### src/rtl/cdb_arbiter_pkg.sv
// cdb_arbiter_pkg: CDB payload type and result-source indices shared by the CDB arbiter
package cdb_arbiter_pkg;
    localparam int N_CDB_SRC   = 3;
    localparam int CDB_SRC_ALU = 0;
    localparam int CDB_SRC_MUL = 1;
    localparam int CDB_SRC_LSU = 2;
    typedef struct packed {
        logic [5:0]  tag;
        logic [31:0] value;
    } cdb_struct_t;
endpackage

### src/rtl/cdb_arbiter_rr_arbiter.sv
// cdb_arbiter_rr_arbiter: combinational round-robin grant; req/ptr in, one-hot gnt and its index out
module cdb_arbiter_rr_arbiter #(
    parameter int N = 3,
    parameter int W = $clog2(N)
) (
    input  logic [N-1:0] req,
    input  logic [W-1:0] ptr,
    output logic [N-1:0] gnt,
    output logic [W-1:0] gnt_idx
);
    int j;
    // Scan from the farthest offset down so the request nearest ptr overwrites the rest.
    always_comb begin
        gnt     = '0;
        gnt_idx = '0;
        j       = 0;
        for (int i = N - 1; i >= 0; i--) begin
            j = int'(ptr) + i;
            j = (j >= N) ? j - N : j;
            if (req[j]) begin
                gnt     = '0;
                gnt[j]  = 1'b1;
                gnt_idx = W'(j);
            end
        end
    end
endmodule

### src/rtl/cdb_arbiter.sv
// cdb_arbiter: round-robin pop of per-unit result FIFOs onto a single registered CDB
//   flush_i kills same-cycle pops and the entry popped last cycle; src_empty_i/src_data_i
//   come from the FIFOs, src_rd_o pops them; cdb_o/cdb_valid_o/cdb_src_o is the broadcast,
//   bcast_cnt_o counts broadcasts since reset.
module cdb_arbiter
    import cdb_arbiter_pkg::*;
#(
    parameter int N_SRC = N_CDB_SRC,
    parameter int SRC_W = $clog2(N_SRC),
    parameter int CNT_W = 32
) (
    input  logic                    clk,
    input  logic                    rst,
    input  logic                    flush_i,
    input  logic [N_SRC-1:0]        src_empty_i,
    input  cdb_struct_t [N_SRC-1:0] src_data_i,
    output logic [N_SRC-1:0]        src_rd_o,
    output cdb_struct_t             cdb_o,
    output logic                    cdb_valid_o,
    output logic [SRC_W-1:0]        cdb_src_o,
    output logic [CNT_W-1:0]        bcast_cnt_o
);
    logic [N_SRC-1:0] req, gnt;
    logic [SRC_W-1:0] rr_ptr, gnt_idx, s1_src;
    logic             s1_vld, cap;

    assign req      = ~src_empty_i & {N_SRC{~flush_i}};
    assign src_rd_o = rst ? '0 : gnt;
    // FIFO data appears the cycle after the pop, so capture happens one stage later.
    assign cap      = s1_vld && !flush_i;

    cdb_arbiter_rr_arbiter #(.N(N_SRC), .W(SRC_W)) u_rr (
        .req     (req),
        .ptr     (rr_ptr),
        .gnt     (gnt),
        .gnt_idx (gnt_idx)
    );

    always_ff @(posedge clk) begin
        if (rst) begin
            rr_ptr      <= '0;
            s1_vld      <= 1'b0;
            s1_src      <= '0;
            cdb_o       <= '0;
            cdb_valid_o <= 1'b0;
            cdb_src_o   <= '0;
            bcast_cnt_o <= '0;
        end else begin
            if (|gnt)
                rr_ptr <= (gnt_idx == SRC_W'(N_SRC - 1)) ? '0 : gnt_idx + 1'b1;
            s1_vld      <= |gnt;
            s1_src      <= gnt_idx;
            cdb_valid_o <= cap;
            if (cap) begin
                cdb_o       <= src_data_i[s1_src];
                cdb_src_o   <= s1_src;
                bcast_cnt_o <= bcast_cnt_o + 1'b1;
            end
        end
    end
endmodule

### config.mk
export PLATFORM = asap7
export DESIGN_NAME = cdb_arbiter
export DESIGN_NICKNAME = d
export VERILOG_FILES = /design/src/rtl/cdb_arbiter_pkg.sv /design/src/rtl/cdb_arbiter_rr_arbiter.sv /design/src/rtl/cdb_arbiter.sv
export SDC_FILE = /design/constraint.sdc
export NUM_CORES = 1
export LEC_CHECK = 0
export ABC_AREA = 1
export CAP_MARGIN = 0
export CORE_ASPECT_RATIO = 2
export CORE_UTILIZATION = 65
export CORNER = BC
export CTS_BUF_LIST = BUFx4_ASAP7_75t_R
export CTS_CLUSTER_DIAMETER = 25
export DETAILED_ROUTE_END_ITERATION = 6
export DONT_BUFFER_PORTS = 1
export PLACE_DENSITY = 0.84
export SYNTH_ARGS = -nofsm -noshare
export SYNTH_HDL_FRONTEND = slang
export SYNTH_SLANG_ARGS = --single-unit
### constraint.sdc
# times in ps, capacitances in fF
create_clock -name clk -period 309 [get_ports clk]
set_input_delay 46.35 -clock clk [delete_from_list [all_inputs] [get_ports clk]]
set_output_delay 46.35 -clock clk [all_outputs]
set_load 2 [all_outputs]
==> metrics.md, run 1 <==
| Metric | Value |
|---|---|
| Crit path arrival time | 214 ps |
| Core area | roughly 100 µm² |
| Clock Power Share | ~27% |
| Number of buffers created by CTS | 9 |
| Avg Cell Area, Syn | 0.1166 µm² |
| R2R cell count | 5 |
| Reg2reg end | cdb_o[5] |
| Final Hold Vio Count | 0 |
| Detailed placement HPWL | 1171 µm |
| DIE WIDTH | 9.318 µm |
| Worst setup path endpoint | src_rd_o[1] |
| IO buf count | 0 |
| Die ar. | 155.0 µm² |
| Max-slew violations | 0 |
| Fillcell total | 540 |
| Worst Tran Pin Value | 184.4 ps |
| Final ANT Viol Nets | 0 |
| Post_cts resized | 0 |
| CP peak stage delay | a little under 60 ps |
| Drt wl/cell | ~2.1 µm |
| Fmax | 3848 MHz |
| Post-synth top area cell | DFFHQNx1 |
| Row count | 53 |
| CTS HTree Levels | 3 |
| WL M2 | 418 µm |
| Worst VDD drop | 2.937 mV |
| Mapped cell area | 69.62 µm² |
| Largest cells by area after synthesis | DFFHQNx1, OA21x2, NAND2x1 |
| Setup violators final | 0 |
| Crit. End Element | output pin |
| DRC | 0 |
| Unrepaired setup endpoints after global routing | no |
| Sw Ratio | 28.33% |
| Crit. Startpoint | rr_ptr[1] |
| NetSw | around 0.23 mW |
| Status | finished, final reports clean |
| Starting Density | 66.74% |
| Clock Latency Late Sink | 47 ps |
| Share of cells above drive strength 1 | 31.33% |
| Final worst path period need | around 260 ps |
| Layout net count | 697 |
| TritonCTS clock tree | done |
| Iter 0 DRT Violations | 90 |
| Power per cell area | 11200 nW/µm² |
| Synth Instances | 597 |
| M3 wire length | around 720 µm |
| Start of the worst register-to-register path | s1_vld |
| Vias in the first global route | 4853 |
| Area delta synth->final | 3.162% |
| Comb power frac | 20.6% |
| Setup TNS | 0 ps |
| CTS Root Cell | BUFx4 |
| GP Congestion | 0.5709 |
| Final Cycle Share | 84.11% |
| Static leakage | 41.61 nW |
| Worst rel slew slack | 42.38% |
| # Post-CTS Setup Buffers | 0 |
| Drt via density | between 7 and 8 |
| N_diodes | 0 |
| Main synth FF type | DFFHQNx1 |
| Gr ovfl total | 0 |
| Crit path max fanout | 6 |
| Sequential fraction of design power | 52.6% |
| Hold_ws | 3.980 ps |
| Global-route wire length before repair | 2333 µm |
| CTS Buffer Depth | 2 |
| CP max stage cell | DFFHQNx1 |
| Worst endpoint required time | approximately 260 ps |
| Final worst clock skew | 3.337 ps |
| Post-synth top cells | INVx1, OA21x2, DFFHQNx1 |
| WL final | 1461 µm |
| Detailed-route via count | 4833 |
| Flop-to-flop setup slack | just over 100 ps |
| Distinct cell type count after synthesis | 25 |
| Clk sinks | between 70 and 80 |
| Critical path cell sequence | INVx2 > NAND2x1 > NOR2x1 > INVx1 > AO31x2 > NAND2x1 > INVx1 |
| Internal power | 0.5765 mW |
| Hold Crit Class | input pin to flip-flop |
| M4 routed WL | 170 µm |
| Syn nets | a little over 700 |
| Max-Cap Viols | 0 |
| #FFs+latches synth | 78 |
| Asr flop ratio synth | 0% |
| GRT Total Usage | 11.59% |
| Drt pass-1 iters | 6 |
| Worst Setup Path Type | flip-flop to output pin |
| Top-area cell type share of the netlist area | roughly 33% |
| Startpoint types | flip-flop |
| Most frequent cell after synthesis | INVx1 |
| Clock-pin slew on the worst setup and hold paths | around 18 ps |
| # IOs | 196 |
| Synth Warn # | 1 |
| Largest net degree at the start of global routing | between 70 and 80 |
| Height of the die | 16.64 µm |
| Seq/Total Area, Yosys | 32.67% |
-- sequential cells by signal, summed over array words and instances (netlist names) --
| register | flops |
|---|---|
| rr_ptr | 2 |
| cdb_valid_o | 1 |
| bcast_cnt_o | 32 |
| cdb_src_o | 2 |
| s1_vld | 1 |
| s1_src | 2 |
| cdb_o | 38 |
-- logic make-up (layout without fill, tap and decap cells) --
kind of cell / Yosys count / count (layout) / share of synthesized area [%]
AO/OA/AOI/OAI: 196 / 196 / 29.59
AND/OR/NAND/NOR: 191 / 191 / 27.37
buffers and inverters: 132 / 116 / 10.37
flip-flops: 78 / 78 / 32.67
-- worst min-delay path by stage --
stage	from	end	slack [ps]	depth (start not counted)
4_1_cts	rst	bcast_cnt_o[23]	3	2
6_report	rst	bcast_cnt_o[17]	4	2
3_5_place_dp	cdb_src_o[1]	cdb_src_o[1]	37	1
3_3_place_gp	bcast_cnt_o[26]	bcast_cnt_o[26]	36	1
5_1_grt	rst	bcast_cnt_o[23]	1	2
2_1_floorplan	cdb_src_o[1]	cdb_src_o[1]	35	1
-- critical path: cells and delay by family, from the launching register on --
kind,cells,cell delay (ps)
and+or+nand+nor,3,46
buffers and inverters,3,42
DFF,1,58
AOI/OAI and AO/OA,1,19
-- area by class of cell --
type                       instances  area (µm²)  area share, %
multi-input combinational        387       39.66          55.22
timing repair buffer               6      0.6269         0.8729
tap                              106       3.091          4.304
clock buffer                      10       1.021          1.421
clock inverter                     5      0.3499         0.4872
inverter                          95       4.330          6.029
sequential                        78       22.74          31.67
-- timing repair --
| action | in CTS | in global routing |
|---|---|---|
| hold endpoints to repair | 1 | 0 |
| hold buffers | 1 | 0 |
| setup endpoints to repair | 0 | 0 |
-- power groups by stage --
stage	Combinational (mW)	Clock [mW]	Sequential, mW
after floorplan	0.159	0	0.434
after global placement	0.163	0	0.437
after detailed placement	0.164	0	0.437
after CTS	0.165	0.218	0.423
after global routing	0.173	0.229	0.424
final	0.165	0.216	0.423
-- through the flow --
step / util (%) / instances / instance area, µm² / setup WS, ps / total power [mW]
2_1_floorplan: - / 597 / 69.62 / 123.9 / 0.5927
3_3_place_gp: 67.46 / 671 / 70.38 / 102.9 / 0.5994
3_5_place_dp: 67.46 / 671 / 70.38 / 101.6 / 0.6014
4_1_cts: 68.85 / 687 / 71.82 / 48.68 / 0.8068
5_1_grt: 68.85 / 687 / 71.82 / 39.02 / 0.8258
6_report: 68.85 / 687 / 71.82 / 49.10 / 0.8045
-- cell usage in the layout (no fill, tap or decap) --
cell type,Yosys,final
NOR2x1,49,49
AND3x1,17,17
NAND2x1,77,77
AO21x1,44,44
NOR3x1,7,7
DFFHQNx1,78,78
OA21x2,83,83
AO31x2,2,2
BUFx3,3,3
AOI21x1,14,14
INVx1,86,85
NOR2x2,9,9
OAI21x1,14,14
BUFx2,31,1
NAND2x2,3,3
INVx2,7,10
OR4x1,3,3
INVx3,2,4
INVx4,0,1
BUFx6f,1,2
AND4x1,2,2
NAND3x2,2,2
NAND3x1,9,9
OA211x2,39,39
BUFx4,0,10
AND2x2,13,13
-- per-layer routing --
layer	part of all wire, %	vias to the layer above	track usage, %
M3	49	359	25.27
M5	10	0	7.019
M6	0	0	0
M4	12	141	4.341
M2	29	2432	19.88
M1	-	1901	-
M7	0	-	0
(Power assumes the default switching activity.)
==> run 2, diff against run 1 <==
- clock period: 309 -> 240 ps (I/O delays scaled with it)
==> run 2 against run 1 <==
  * Clock skew is 0.13 ps higher
  * Count of clock-buffer cells in the layout is 1 lower
  * Clock power is 25% higher
  * Worst hold slack better by 3.6 ps
  * First-iteration DRC count is 32% higher
  * Flip-flop and latch count stayed put
  * Critical endpoint unchanged
  * Register-to-register slack worse by 57 ps
  * Final cell count is 1.3% higher
==> metrics.md, run 2 (same netlist as run 1, synthesis figures left out) <==
| Metric | Value |
|---|---|
| Row count | 53 |
| N_diodes | 0 |
| Startpoint types | flip-flop |
| GP Congestion | 0.5856 |
| Unrepaired setup endpoints after global routing | no |
| Final worst clock skew | 3.463 ps |
| Status | finished, final reports clean |
| Hold Crit Class | input pin to flip-flop |
| Biggest regs | cdb_o (38), bcast_cnt_o (32) |
| Drt pass-1 iters | 4 |
| Dpl cell area | 70.79 µm² |
| IO buf count | 0 |
| Starting Density | about 67% |
| Hold path depth | 2 |
| Final Instance Area | around 73 µm² |
| Setup violators final | 0 |
| Die ar. | 155.0 µm² |
| Share of cells above drive strength 1 | 33.05% |
| Fmax | between 4000 and 5000 MHz |
| CTS Buffer Depth | 2 |
| CTS HTree Levels | 3 |
| Clock Latency Late Sink | 47 ps |
| Worst rel slew slack | 72.55% |
| DIE WIDTH | a little over 9 µm |
| Layout net count | 706 |
| Clock-pin slew on the worst setup and hold paths | roughly 19 ps |
| # IOs | between 150 and 200 |
| Static leakage | 42.99 nW |
| Crit path arrival time | 197 ps |
| Commonest non-fill, non-tap cell in the layout | INVx1 |
| Worst endpoint required time | 204 ps |
| Drt wl/cell | 2.177 µm |
| Crit. End Element | output pin |
| Final Cycle Share | 97.05% |
| Commonest cells after routing, fill and taps aside | INVx1, OA21x2, NAND2x1, DFFHQNx1, NOR2x1 |
| CTS Root Cell | BUFx4 |
| Final worst path period need | 232.9 ps |
| Global-route wire length before repair | ~2300 µm |
| Crit path max fanout | 6 |
| Final Hold Vio Count | 0 |
| Area delta synth->final | 4.565% |
| GRT Total Usage | 11.65% |
| Top reg by flops | cdb_o |
| Worst VDD drop | 3.508 mV |
| Clk sinks | 78 |
| Core area | 104.3 µm² |
| TritonCTS clock tree | done |
| Detailed placement HPWL | around 1200 µm |
| Drt via density | a little over 7 |
| Largest register FFs | 38 |
| Max-slew violations | 0 |
| Number of buffers created by CTS | 9 |
| Height of the die | 16.64 µm |
| WL final | between 1500 and 2000 µm |
| Vias in the first global route | 4893 |
| Detailed-route via count | 4926 |
| Pre-CTS setup slack | 43.44 ps |
| Iter 0 DRT Violations | between 100 and 150 |
| Worst Setup Path Type | flip-flop to output pin |
| Power per cell area | 14220 nW/µm² |
| Max-Cap Viols | 0 |
| R2R cell count | 6 |
| Worst Tran Pin Value | between 80 and 90 ps |
| Final ANT Viol Nets | 0 |
| DRC | 0 |
| Gr ovfl total | 0 |
| Finished Core Util | 69.78% |
| Setup TNS | 0 ps |
| Worst setup margin | ~7 ps |
| Largest net degree at the start of global routing | 40 |
-- run 2: layout make-up --
class                      instances  area, µm²
multi-input combinational        387      39.77
fill                             550      31.52
tap                              106      3.091
timing repair buffer              15      1.531
inverter                          95      4.330
sequential                        78      22.77
clock inverter                     6     0.3791
clock buffer                       9     0.9185
-- run 2: what timing repair did --
| item | in CTS | in global routing |
|---|---|---|
| setup endpoints to repair | 1 | 1 |
| setup buffers | 2 | 3 |
| hold buffers | 1 | 0 |
| resized for setup | 2 | 2 |
| hold endpoints to repair | 6 | 0 |
-- run 2: final timing paths --
kind,slack [ps],start,endpoint
setup / recovery,7,rr_ptr[0],src_rd_o[1]
hold / removal,8,src_data_i[89],cdb_o[13]
setup reg to reg,46,bcast_cnt_o[1],bcast_cnt_o[14]
hold reg to reg,36,cdb_src_o[1],cdb_src_o[1]
-- run 2: power by group --
part | internal, mW | switching [mW]
logic | 0.112 | 0.109
clock network | 0.0993 | 0.171
registers | 0.525 | 0.0195
-- run 2: through the flow --
stage	power (mW)	hold WS, ps	std cells
2_1_floorplan	0.7631	35.12	597
3_3_place_gp	0.7724	35.92	675
3_5_place_dp	0.7749	36.42	675
4_1_cts	1.033	7.214	693
5_1_grt	1.061	4.996	696
6_report	1.035	7.564	696
-- run 2: per-layer routing --
| layer | vias to the layer above | track usage, % | routed length [µm] |
|---|---|---|---|
| M4 | 145 | 4.209 | 172 |
| M1 | 1920 | - | - |
| M5 | 2 | 7.177 | 146 |
| M7 | - | 0 | 0 |
| M6 | 0 | 0 | 0 |
| M2 | 2503 | 20.52 | 438 |
| M3 | 356 | 24.98 | 758 |
-- run 2: worst max-delay path, stage by stage (launching register included) --
cell	delay [ps]
DFFHQNx2	56
INVx3	13
NAND2x1	10
NOR2x1	15
AO31x2	24
NAND2x1	13
INVx1	16
==> run 3, diff against run 2 <==
- RECOVER_POWER: unset -> 50
==> run 3 against run 2 <==
  * First-iteration DRC count decreased by 5.0%
  * Largest cell class unchanged
  * Routed wire length increased by 0.13%
  * Final cell count unchanged
  * Global-route usage unchanged
  * Flip-flop and latch count unchanged
  * Clock skew decreased by 0.19 ps
  * Critical path depth unchanged
  * Combinational power about the same
  * Register-to-register slack got worse by 21 ps
  * Clock power about the same
  * Cell area decreased by 0.16%
==> metrics.md, run 3 (same netlist as run 1, synthesis figures left out) <==
| Metric | Value |
|---|---|
| Drt via density | 7.095 |
| R2R cell count | 5 |
| Vias in the first global route | 4893 |
| Final worst path period need | 232.9 ps |
| Final ANT Viol Nets | 0 |
| CTS Root Cell | BUFx4 |
| Detailed-route via count | 4938 |
| TritonCTS clock tree | done |
| Biggest regs | cdb_o (38), bcast_cnt_o (32) |
| Setup TNS | 0 ps |
| Worst VDD drop | 3.513 mV |
| Number of buffers created by CTS | 9 |
| Worst rel slew slack | 71.11% |
| Hold Crit Class | input pin to flip-flop |
| DRC | 0 |
| Largest net degree at the start of global routing | 40 |
| Worst Setup Path Type | flip-flop to output pin |
| Die ar. | 155.0 µm² |
| Clock-pin slew on the worst setup and hold paths | 19 ps |
| Commonest cells after routing, fill and taps aside | INVx1, OA21x2, NAND2x1, DFFHQNx1, NOR2x1 |
| GP Congestion | 0.5856 |
| Static leakage | approximately 43 nW |
| IO buf count | 0 |
| Commonest non-fill, non-tap cell in the layout | INVx1 |
| Final worst clock skew | 3.273 ps |
| Max-Cap Viols | 0 |
| Share of cells above drive strength 1 | 32.20% |
| Crit. End Element | output pin |
| Largest register FFs | 38 |
| Starting Density | 66.74% |
| GRT Total Usage | a little under an eighth |
| N_diodes | 0 |
| Hold path depth | 2 |
| Clk sinks | between 70 and 80 |
| Critical path cell sequence | INVx3 > NAND2x1 > NOR2x1 > AO31x2 > NAND2x1 > INVx1 |
| Iter 0 DRT Violations | around 110 |
| Crit path max fanout | 6 |
| DIE WIDTH | 9.318 µm |
| Crit path arrival time | 197 ps |
| Core area | between 100 and 150 µm² |
| Power per cell area | 14240 nW/µm² |
| Clock Latency Late Sink | 47 ps |
| Layout net count | between 700 and 800 |
| # IOs | 196 |
| Hold_ws | 7.500 ps |
| Flop-to-flop setup slack | 25 ps |
| Design Power | 1.035 mW |
| Drt pass-1 iters | 4 |
| Setup violators final | 0 |
| WL final | approximately 1500 µm |
| Worst endpoint required time | 204 ps |
| Status | finished, final reports clean |
| Final Hold Vio Count | 0 |
| Layout Cells excl Fill | between 600 and 700 |
| CP max stage cell | DFFHQNx2 |
| Most used cell, CP | NAND2x1 |
| Unrepaired setup endpoints after global routing | no |
| Detailed placement HPWL | 1180 µm |
| Drt wl/cell | 2.180 µm |
| Max-slew violations | 0 |
| Final Instance Area | 72.68 µm² |
| Row count | between 50 and 60 |
| Gr ovfl total | 0 |
| CTS Buffer Depth | 2 |
| Final Cycle Share | 97.03% |
| Dpl cell area | roughly 71 µm² |
| Fmax | roughly 4300 MHz |
| CP peak stage delay | about 56 ps |
| WL M2 | 441 µm |
| Top reg by flops | cdb_o |
| Worst Tran Pin Value | roughly 92 ps |
| CTS HTree Levels | 3 |
| M3 wire length | 758 µm |
| Startpoint types | flip-flop |
| M4 routed WL | 169 µm |
| Height of the die | 16.64 µm |
| Global-route wire length before repair | 2330 µm |
| Area delta synth->final | 4.397% |
| Post-Place Cells | approximately 680 |
## run 3: cell types whose count changed in the layout (fill, tap and decap cells not counted)
cell,before,now
NOR2x1,48,49
INVx1,85,89
NOR2x2,10,9
INVx2,12,8
## run 3: layout make-up
class | instances | area [µm²]
multi-input combinational | 387 | 39.72
fill | 553 | 31.64
sequential | 78 | 22.77
inverter | 95 | 4.272
tap | 106 | 3.091
timing repair buffer | 15 | 1.531
clock buffer | 9 | 0.9185
clock inverter | 6 | 0.3791
## run 3: path summary, 6_finish.rpt
check	end	from
hold / removal	cdb_o[13]	src_data_i[89]
hold reg to reg	cdb_src_o[1]	cdb_src_o[1]
setup / recovery	src_rd_o[1]	rr_ptr[0]
setup reg to reg	cdb_o[28]	s1_vld
## run 3: report_power, final
| group | internal [mW] | switching, mW | total [mW] | leakage, nW |
|---|---|---|---|---|
| registers | 0.525 | 0.0193 | 0.544 | 12.9 |
| clock network | 0.0993 | 0.171 | 0.270 | 0.913 |
| logic | 0.112 | 0.109 | 0.221 | 29.1 |
| total | 0.736 | 0.298 | 1.03 | 42.9 |
## run 3: repair_timing
item / CTS / global route
hold buffers: 1 / 0
setup buffers: 2 / 3
endpoints found under the hold margin: 6 / 0
resized for setup: 2 / 2
setup endpoints to repair: 1 / 1
## run 3: metrics by stage
stage,utilization (%),setup slack [ps]
4_1_cts,69.42,1.707
5_1_grt,69.67,0.7761
3_5_place_dp,67.85,43.44
2_1_floorplan,-,58.28
3_3_place_gp,67.85,46.29
6_report,69.67,7.120
## run 3: layer usage
layer | vias to the layer above | global-route usage [%] | part of all wire, %
M4 | 135 | 4.209 | 11
M1 | 1920 | - | -
M3 | 333 | 24.98 | 50
M7 | - | 0 | 0
M5 | 2 | 7.177 | 9.7
M6 | 0 | 0 | 0
M2 | 2548 | 20.52 | 29
## run 3: worst max-delay path, delay by kind of cell, from the launching register on
family	cells	cell delay [ps]
AOI/OAI and AO/OA	1	24
buffers and inverters	2	29
DFF	1	56
and+or+nand+nor	3	39
